===== src/rtl/mem_port_arbiter.sv =====
// Two-requester (instruction/data) arbiter and sequencer for a single memory port, with a watchdog abort.
// Define ARB_ROUND_ROBIN_EN for round-robin tie-break; otherwise the data side always wins ties.
module mem_port_arbiter #(
    parameter int TIMEOUT = 255
) (
    input  logic        clk,
    input  logic        rst,
    input  logic        i_req,
    input  logic [31:0] i_addr,
    output logic        i_gnt,
    output logic        i_rvalid,
    output logic [31:0] i_rdata,
    input  logic        d_req,
    input  logic        d_rw,
    input  logic [31:0] d_addr,
    input  logic [31:0] d_wdata,
    output logic        d_gnt,
    output logic        d_rvalid,
    output logic [31:0] d_rdata,
    output logic        err,
    output logic [31:0] mem_address,
    output logic [31:0] mem_DataIn,
    output logic        mem_RW,
    output logic        mem_valid,
    input  logic        mem_done,
    input  logic [31:0] mem_DataR
);
    typedef enum logic [1:0] {IDLE, BUSY, RESP} state_t;

    localparam logic [7:0] WD_LAST = 8'(TIMEOUT - 1);

    state_t      state, state_nx;
    logic        owner_d;
    logic [7:0]  wd_cnt;
    logic        pick_d;
    logic        finish;
    logic [31:0] rsp_data;

`ifdef ARB_ROUND_ROBIN_EN
    logic last_d;

    // On a tie the side not served last wins.
    always_comb begin
        pick_d = d_req;
        if (i_req && d_req)
            pick_d = !last_d;
    end
`else
    always_comb begin
        pick_d = d_req;
    end
`endif

    always_comb begin
        finish   = mem_done || (wd_cnt == WD_LAST);
        rsp_data = (mem_done && !mem_RW) ? mem_DataR : 32'h0;
        state_nx = state;
        case (state)
            IDLE:    if (i_req || d_req) state_nx = BUSY;
            BUSY:    if (finish) state_nx = RESP;
            RESP:    state_nx = IDLE;
            default: state_nx = IDLE;
        endcase
    end

    always_ff @(posedge clk) begin
        if (rst) begin
            state       <= IDLE;
            owner_d     <= 1'b0;
            wd_cnt      <= 8'h0;
            i_gnt       <= 1'b0;
            d_gnt       <= 1'b0;
            i_rvalid    <= 1'b0;
            d_rvalid    <= 1'b0;
            i_rdata     <= 32'h0;
            d_rdata     <= 32'h0;
            err         <= 1'b0;
            mem_address <= 32'h0;
            mem_DataIn  <= 32'h0;
            mem_RW      <= 1'b0;
            mem_valid   <= 1'b0;
`ifdef ARB_ROUND_ROBIN_EN
            last_d      <= 1'b1;
`endif
        end else begin
            state    <= state_nx;
            i_gnt    <= 1'b0;
            d_gnt    <= 1'b0;
            i_rvalid <= 1'b0;
            d_rvalid <= 1'b0;
            case (state)
                IDLE: begin
                    if (i_req || d_req) begin
                        owner_d     <= pick_d;
                        i_gnt       <= !pick_d;
                        d_gnt       <= pick_d;
                        mem_valid   <= 1'b1;
                        wd_cnt      <= 8'h0;
                        mem_address <= pick_d ? d_addr : i_addr;
                        mem_DataIn  <= pick_d ? d_wdata : 32'h0;
                        mem_RW      <= pick_d & d_rw;
`ifdef ARB_ROUND_ROBIN_EN
                        last_d      <= pick_d;
`endif
                    end
                end
                BUSY: begin
                    if (finish) begin
                        // Completion wins over a watchdog expiry in the same cycle.
                        mem_valid <= 1'b0;
                        err       <= !mem_done;
                        if (owner_d) begin
                            d_rvalid <= 1'b1;
                            d_rdata  <= rsp_data;
                        end else begin
                            i_rvalid <= 1'b1;
                            i_rdata  <= rsp_data;
                        end
                    end else begin
                        wd_cnt <= wd_cnt + 8'h1;
                    end
                end
                default: ;
            endcase
        end
    end
endmodule


===== config.mk =====
export PLATFORM = asap7
export DESIGN_NAME = mem_port_arbiter
export DESIGN_NICKNAME = d
export VERILOG_FILES = /design/src/rtl/mem_port_arbiter.sv
export SDC_FILE = /design/constraint.sdc
export NUM_CORES = 1
export LEC_CHECK = 0
export CAP_MARGIN = 25
export CORE_AREA = 1 1 16.5 13.6
export CORNER = TC
export CTS_CLUSTER_SIZE = 20
export DETAILED_ROUTE_END_ITERATION = 12
export DIE_AREA = 0 0 17.5 14.6
export DONT_BUFFER_PORTS = 1
export GPL_ROUTABILITY_DRIVEN = 0
export PLACE_DENSITY_LB_ADDON = 0.1
export SLEW_MARGIN = 25
export SYNTH_ARGS = -nofsm -noshare
export SYNTH_HDL_FRONTEND = slang
export SYNTH_SLANG_ARGS = --single-unit

===== constraint.sdc =====
# times in ps, capacitances in fF
create_clock -name clk -period 272 [get_ports clk]
set_input_delay 68 -clock clk [delete_from_list [all_inputs] [get_ports clk]]
set_output_delay 68 -clock clk [all_outputs]
set_load 1 [all_outputs]

==> results of run 1 <==
-- power by group through the flow --
stage	Combinational (mW)	Sequential, mW	Clock, mW
5_1_grt	0.191	0.693	0.784
3_3_place_gp	0.139	0.714	0
2_1_floorplan	0.121	0.714	0
3_5_place_dp	0.140	0.714	0
6_report	0.181	0.693	0.758
4_1_cts	0.172	0.693	0.764
-- metal layers --
metal  GRT usage, %  wire [um]
M4            5.552        294
M6                0          0
M7                0          0
M5            4.073        169
M2            19.37        734
M3            17.27        894
-- synthesized netlist by cell type, drive strengths merged --
cell and count:
DFFHQN 146, INV 144, AO21 70, OA211 66, BUF 48, AND2 39
AO22 33, AO222 31, NOR2 9, AND3 7, OA21 6, OR3 4
NAND2 3, OR2 3, AOI211 2, OR4 2, OR5 2, XNOR2 2
AND4 1, AO221 1, AOI21 1, NOR3 1, OAI21 1
-- timing repair --
item	CTS	global route
endpoints found under the setup margin	68	97
hold buffers	98	6
cloned	1	5
gates resized for setup	2	15
setup buffers	1	5
endpoints found under the hold margin	69	6
pin swaps	12	3
-- worst max-delay path, cell delays in order, from the launching register on --
cell and delay, ps:
DFFHQNx1 57, OR4x1 44, OR5x1 52, AO21x2 44
BUFx4f 31, OA211x2 33, AO21x1 23
-- cells by family after synthesis --
kind of cell / synth area share [%]
buf+inv: 11.82
flops: 50.41
simple gates: 7.699
compound gates: 29.69
xor+xnor: 0.3798
-- registers in the layout (all words and copies together) (netlist names), 2 cells and up --
signal	cells
d_rdata	32
i_rdata	32
mem_DataIn	32
mem_address	32
wd_cnt	8
state	2
-- path summary, 6_finish.rpt --
kind | slack [ps] | depth (start not counted) | endpoint | startpoint
max reg2reg | -22 | 6 | d_rdata[15] | wd_cnt[5]
max | -22 | 6 | d_rdata[15] | wd_cnt[5]
min | 3 | 2 | state[1] | rst
min reg2reg | 68 | 2 | mem_DataIn[13] | mem_DataIn[13]
-- final cells by class --
class                      count  area (um2)
clock buffer                  25       5.949
clock inverter                 7       1.356
fill                         975       88.75
inverter                     144       6.299
multi-input combinational    285       32.12
sequential                   146       42.57
tap                           92       2.683
timing repair buffer         143       12.09
==> qor.txt, run 1 <==
Setup_tns: -1178 ps
Finished Cell Area: 103.1 um2
Root Buffer Master: BUFx4
Clock Power Share: 46.4%
Hold Fails Final Rpt: 0
Setup crit start kind: flop
Clock skew: 4.924 ps
Hold/Removal Path Class: in2reg
Clock slew at reported path FFs: 16 ps
Worst setup EP type: flop
Gr ovfl total: 0
Clock Path Buffers: 2
Ports: 269
Worst skew pair latency: 83 ps
Largest net degree at the start of global routing: 71
Detailed-route vias per instance: 7.431
Slew @ Worst Pin: 118.5 ps
Place WS: -27.93 ps
First-pass GRT wire length: 3.043 mm
Area growth syn-to-layout: 22.03%
Synth warn: 1
Worst VDD drop: 0.007220 V
Area fraction of the dominant cell type after synthesis: 50.41%
PnR Total Power: 1.632 mW
Count of max-cap constraint violations: 0
Pwr/cell area: 15840 nW/um2
Failing checks: negative setup slack
RSZ-0062 raised after global routing: yes
Core region area: 191.8 um2
Final WL: 2.093 mm
N_diodes: 0
Placed Cells: 694
Final Non-Filler Cells: 842
Final Setup Violations: 68
Via count: 6257
Pre-antenna DRT Iters: 4
Reg power frac: 42.4%
Yosys top cell by area: DFFHQNx1
Crit path DAT: 370 ps
Critical path class: reg2reg
Post-synthesis cell count: 622
Area after DPL: 86.72 um2
Post-route setup slack: -22.15 ps
Fin crit period: 294.2 ps
Commonest non-fill, non-tap cell in the layout: DFFHQNx1
Initial core utilization: 44.03%
CTS sink cnt: 146
Lkg Pwr: 100.5 nW
Full die area: 255.5 um2
Logic pwr share: 11.1%
Critical path required time: 348 ps
Number of global-route vias before repair: 5916
Die H: 14.60 um
Cts bufs inserted: 17
FMAX: 3400 MHz
Max-slew headroom: 62.98%
Part of the Yosys area used for sequential elements: 50.41%
Switching Power: 0.3821 mW
Worst-path maximum fanout: 10
GRT Total Usage: 9.379%
Status: complete, but fails checks
Sw Share: 23.41%
IO Port Bufs: 0
Mapped Nets: 756
Synth Register Bits: 146
Netlist cell types: 27
Most frequent cells in the layout: 146 x DFFHQNx1, 144 x INVx1, 105 x BUFx2
H-tree depth: 4
Internal Power: 1.250 mW
Initial DRC count: 126
Synth Area per Inst: 0.1358 um2
Post-route DRC: 0
Tcrit/Tclk final: 108.1%
Final Util: 53.73%
Synth top area cells: DFFHQNx1 50%, OA211x2 9.1%, INVx1 7.5%
Routed wire per std cell: 2.486 um
Mapped Area: 84.46 um2
Row count: 46
Final nets: 871
Slew Limit Fails: 0
ANT nets after route: 0
Die width: 17.50 um
CTS tree: built
Layout cell share with drive strength beyond 1: 44.93%
Worst Hold Slack: 3.009 ps
Dpl hpwl: 1.421 mm
Note: power is estimated with default switching activity, not from simulation.
==> run 2: changes to the inputs <==
--- a/config.mk
+++ b/config.mk
@@ -5,12 +5,13 @@
 export SDC_FILE = /design/constraint.sdc
 export NUM_CORES = 1
 export LEC_CHECK = 0
+export ABC_AREA = 1
 export CAP_MARGIN = 25
-export CORE_AREA = 1 1 16.5 13.6
+export CORE_AREA = 1 1 17.9 14.7
 export CORNER = TC
 export CTS_CLUSTER_SIZE = 20
 export DETAILED_ROUTE_END_ITERATION = 12
-export DIE_AREA = 0 0 17.5 14.6
+export DIE_AREA = 0 0 18.9 15.7
 export DONT_BUFFER_PORTS = 1
 export GPL_ROUTABILITY_DRIVEN = 0
 export PLACE_DENSITY_LB_ADDON = 0.1
==> run 2 against run 1 <==
  * The flow now finishes without violations
  * Synthesized cell count grew 26%
  * Count of clock-buffer cells in the layout is 4 lower
  * Cell area is 17% higher
  * Sequential cell count stayed put
  * Synthesized area increased by 19%
  * Clock power down 5.7%
  * Utilization shrank 0.53 points
  * Die area up 16%
  * Register-to-register slack better by 32 ps
  * Global-route usage decreased by 0.079 points
  * Wire length up 11%
  * Largest power group unchanged
==> qor.txt, run 2 <==
Status: finished, final reports clean
Die H: 15.70 um (+7.5%)
Largest net degree at the start of global routing: 57 (-20%)
DR WL M4: 338 um (+15%)
Slew @ Worst Pin: 230.1 ps (+111.6 ps)
IO Port Bufs: 0 (unchanged)
Clock Path Buffers: 2 (unchanged)
Worst VDD drop: 0.005350 V (-26%)
Max-slew headroom: 28.11% (-35 points)
Post-synthesis cell count: 782 (+26%)
FMAX: 3819 MHz (+12%)
Clock slew at reported path FFs: 17 ps (about the same)
Reg power frac: 41.6% (-0.8 points)
Final WL: 2.329 mm (+11%)
Routed wire per std cell: 2.239 um (-9.9%)
GRT Total Usage: 9.300% (-0.079 points)
Register Area: 42.57 um2 (unchanged)
Pre-antenna DRT Iters: 4 (unchanged)
First-pass GRT wire length: 3.496 mm (+15%)
Post-route DRC: 0 (unchanged)
Root Buffer Master: BUFx4
ANT nets after route: 0 (unchanged)
H-tree depth: 4 (unchanged)
Layout fillers: 1104 (+13%)
Count leader, synth: INVx1
Synth Area per Inst: 0.1290 um2 (-5.0%)
Area growth syn-to-layout: 19.93%
Post-route setup slack: 10.17 ps (+32.32 ps)
Logic pwr share: 16.5% (+5.4 points)
Critical path class: reg2reg
Post-synth top cells: 148 x INVx1, 146 x DFFHQNx1, 97 x NAND2x1
Initial core utilization: 44.37% (+0.33 points)
Number of global-route vias before repair: 6672 (+13%)
Setup crit start kind: flop
Hold Fails Final Rpt: 0 (unchanged)
Multi-input logic area: 46.80 um2 (+46%)
Fin crit period: 261.8 ps (-32.32 ps)
Placed Cells: 860 (+24%)
Final nets: 1061 (+22%)
Detailed-route vias per instance: 6.809 (-8.4%)
Row count: 50 (+8.7%)
Layout cell share with drive strength beyond 1: 33.19% (-12 points)
DR WL M3: 1.011 mm (+13%)
Dpl hpwl: 1.656 mm (+17%)
Cts bufs inserted: 17 (unchanged)
Part of the Yosys area used for sequential elements: 42.19% (-8.2 points)
CTS tree: built
Core region area: 227.4 um2 (+19%)
Final Non-Filler Cells: 1040 (+24%)
Crit path DAT: 331 ps (-39 ps)
Slew Limit Fails: 0 (unchanged)
Synth Register Bits: 146 (unchanged)
Place WS: 13.94 ps (+41.87 ps)
Worst skew pair latency: 85 ps (+2 ps)
Clock skew: 5.979 ps (+1.056 ps)
Final Setup Violations: 0 (-100%)
Initial DRC count: 164 (+30%)
Full die area: 296.7 um2 (+16%)
CTS sink cnt: 146 (unchanged)
Die width: 18.90 um (+8.0%)
Lkg Pwr: 106.1 nW (+5.6%)
Sw Share: 28.20% (+4.8 points)
N_diodes: 0 (unchanged)
Worst setup EP type: flop
Pwr/cell area: 14080 nW/um2 (-11%)
Internal Power: 1.224 mW (-2.1%)
Yosys top cell by area: DFFHQNx1
Hold/Removal Path Class: in2reg
Netlist cell types: 23 (-15%)
Via count: 7081 (+13%)
Most frequent cells in the layout: 147 x BUFx2, 146 x INVx1, 146 x DFFHQNx1
M2 wire length: 847 um (+15%)
Area fraction of the dominant cell type after synthesis: 42.19% (-8.2 points)
Gr ovfl total: 0 (unchanged)
Count of max-cap constraint violations: 0 (unchanged)
Asr flop ratio synth: 0% (unchanged)
Commonest non-fill, non-tap cell in the layout: BUFx2
Synth top area cells: DFFHQNx1 42%, NAND2x1 8.4%, INVx1 6.4%
Main synth FF type: DFFHQNx1
Mapped Nets: 916 (+21%)
Synth warn: 1 (unchanged)
Critical path required time: 341 ps (-7 ps)
Mapped Area: 100.9 um2 (+19%)
Clock Power Share: 42.0% (-4.4 points)
Worst-path maximum fanout: 26 (+16)
Ports: 269 (unchanged)
Switching Power: 0.4806 mW (+26%)
Tcrit/Tclk final: 96.26% (-12 points)
==> run 2: cells by family after synthesis <==
family / Yosys count / share of synthesized area [%]
flops: 146 / 42.19
simple gates: 275 / 27.18
compound gates: 157 / 18.88
buf+inv: 202 / 11.43
xor+xnor: 2 / 0.3179
==> run 2: path summary, 6_finish.rpt <==
kind              slack [ps]  cells after the start         from        endpoint
hold reg to reg           69                      2  d_rdata[24]     d_rdata[24]
setup reg to reg          10                      8    wd_cnt[0]     d_rdata[11]
hold / removal             5                      3    d_addr[2]  mem_address[2]
setup / recovery          10                      8    wd_cnt[0]     d_rdata[11]
==> run 2: final cells by class <==
cell class              instances  area share (%)
clock buffers                  21           4.036
clock inverters                11           2.470
inverters                     151           5.554
multi-input cells             434           38.67
flip-flops and latches        146           35.18
well taps                     100           2.410
repair buffers                177           11.67
==> run 2: routing by layer <==
| metal | vias to the layer above | track usage (%) |
|---|---|---|
| M3 | 561 | 17.07 |
| M5 | 2 | 3.341 |
| M2 | 3621 | 19.32 |
| M7 | - | 0 |
| M6 | 0 | 0 |
| M1 | 2750 | - |
| M4 | 147 | 6.119 |
==> run 2: power by group through the flow <==
stage / sequential, mW / combinational, mW / clock [mW]
finish: 0.709 / 0.281 / 0.715
global route: 0.709 / 0.294 / 0.746
floorplan: 0.729 / 0.212 / 0
global placement: 0.731 / 0.226 / 0
CTS: 0.709 / 0.268 / 0.725
detailed placement: 0.731 / 0.229 / 0
==> run 2: metrics by stage <==
step | TNS, ps | hold WS, ps | util (%) | total power, mW | area, um2
after floorplan | 0 | 66.47 | - | 0.9410 | 100.9
after global placement | 0 | 66.40 | 44.89 | 0.9563 | 102.1
after detailed placement | 0 | 67.12 | 44.89 | 0.9591 | 102.1
after CTS | 0 | 0.02121 | 51.97 | 1.702 | 118.2
after global routing | -2.975 | -0.01856 | 53.21 | 1.748 | 121.0
final | 0 | 5.118 | 53.21 | 1.704 | 121.0
==> run 2: critical path, stage by stage, from the launching register on <==
cell	delay, ps
DFFHQNx1	65
INVx4	13
NOR2x1	13
NAND2x1	11
OAI21x1	34
NAND3x2	22
BUFx6f	32
AND2x2	35
NOR2x2	10
==> run 2: what timing repair did <==
action	4_1_cts	5_1_grt
endpoints found under the hold margin	89	35
endpoints found under the setup margin	1	21
setup buffers	0	1
pin swaps	0	1
resized for setup	4	4
hold buffers	112	35
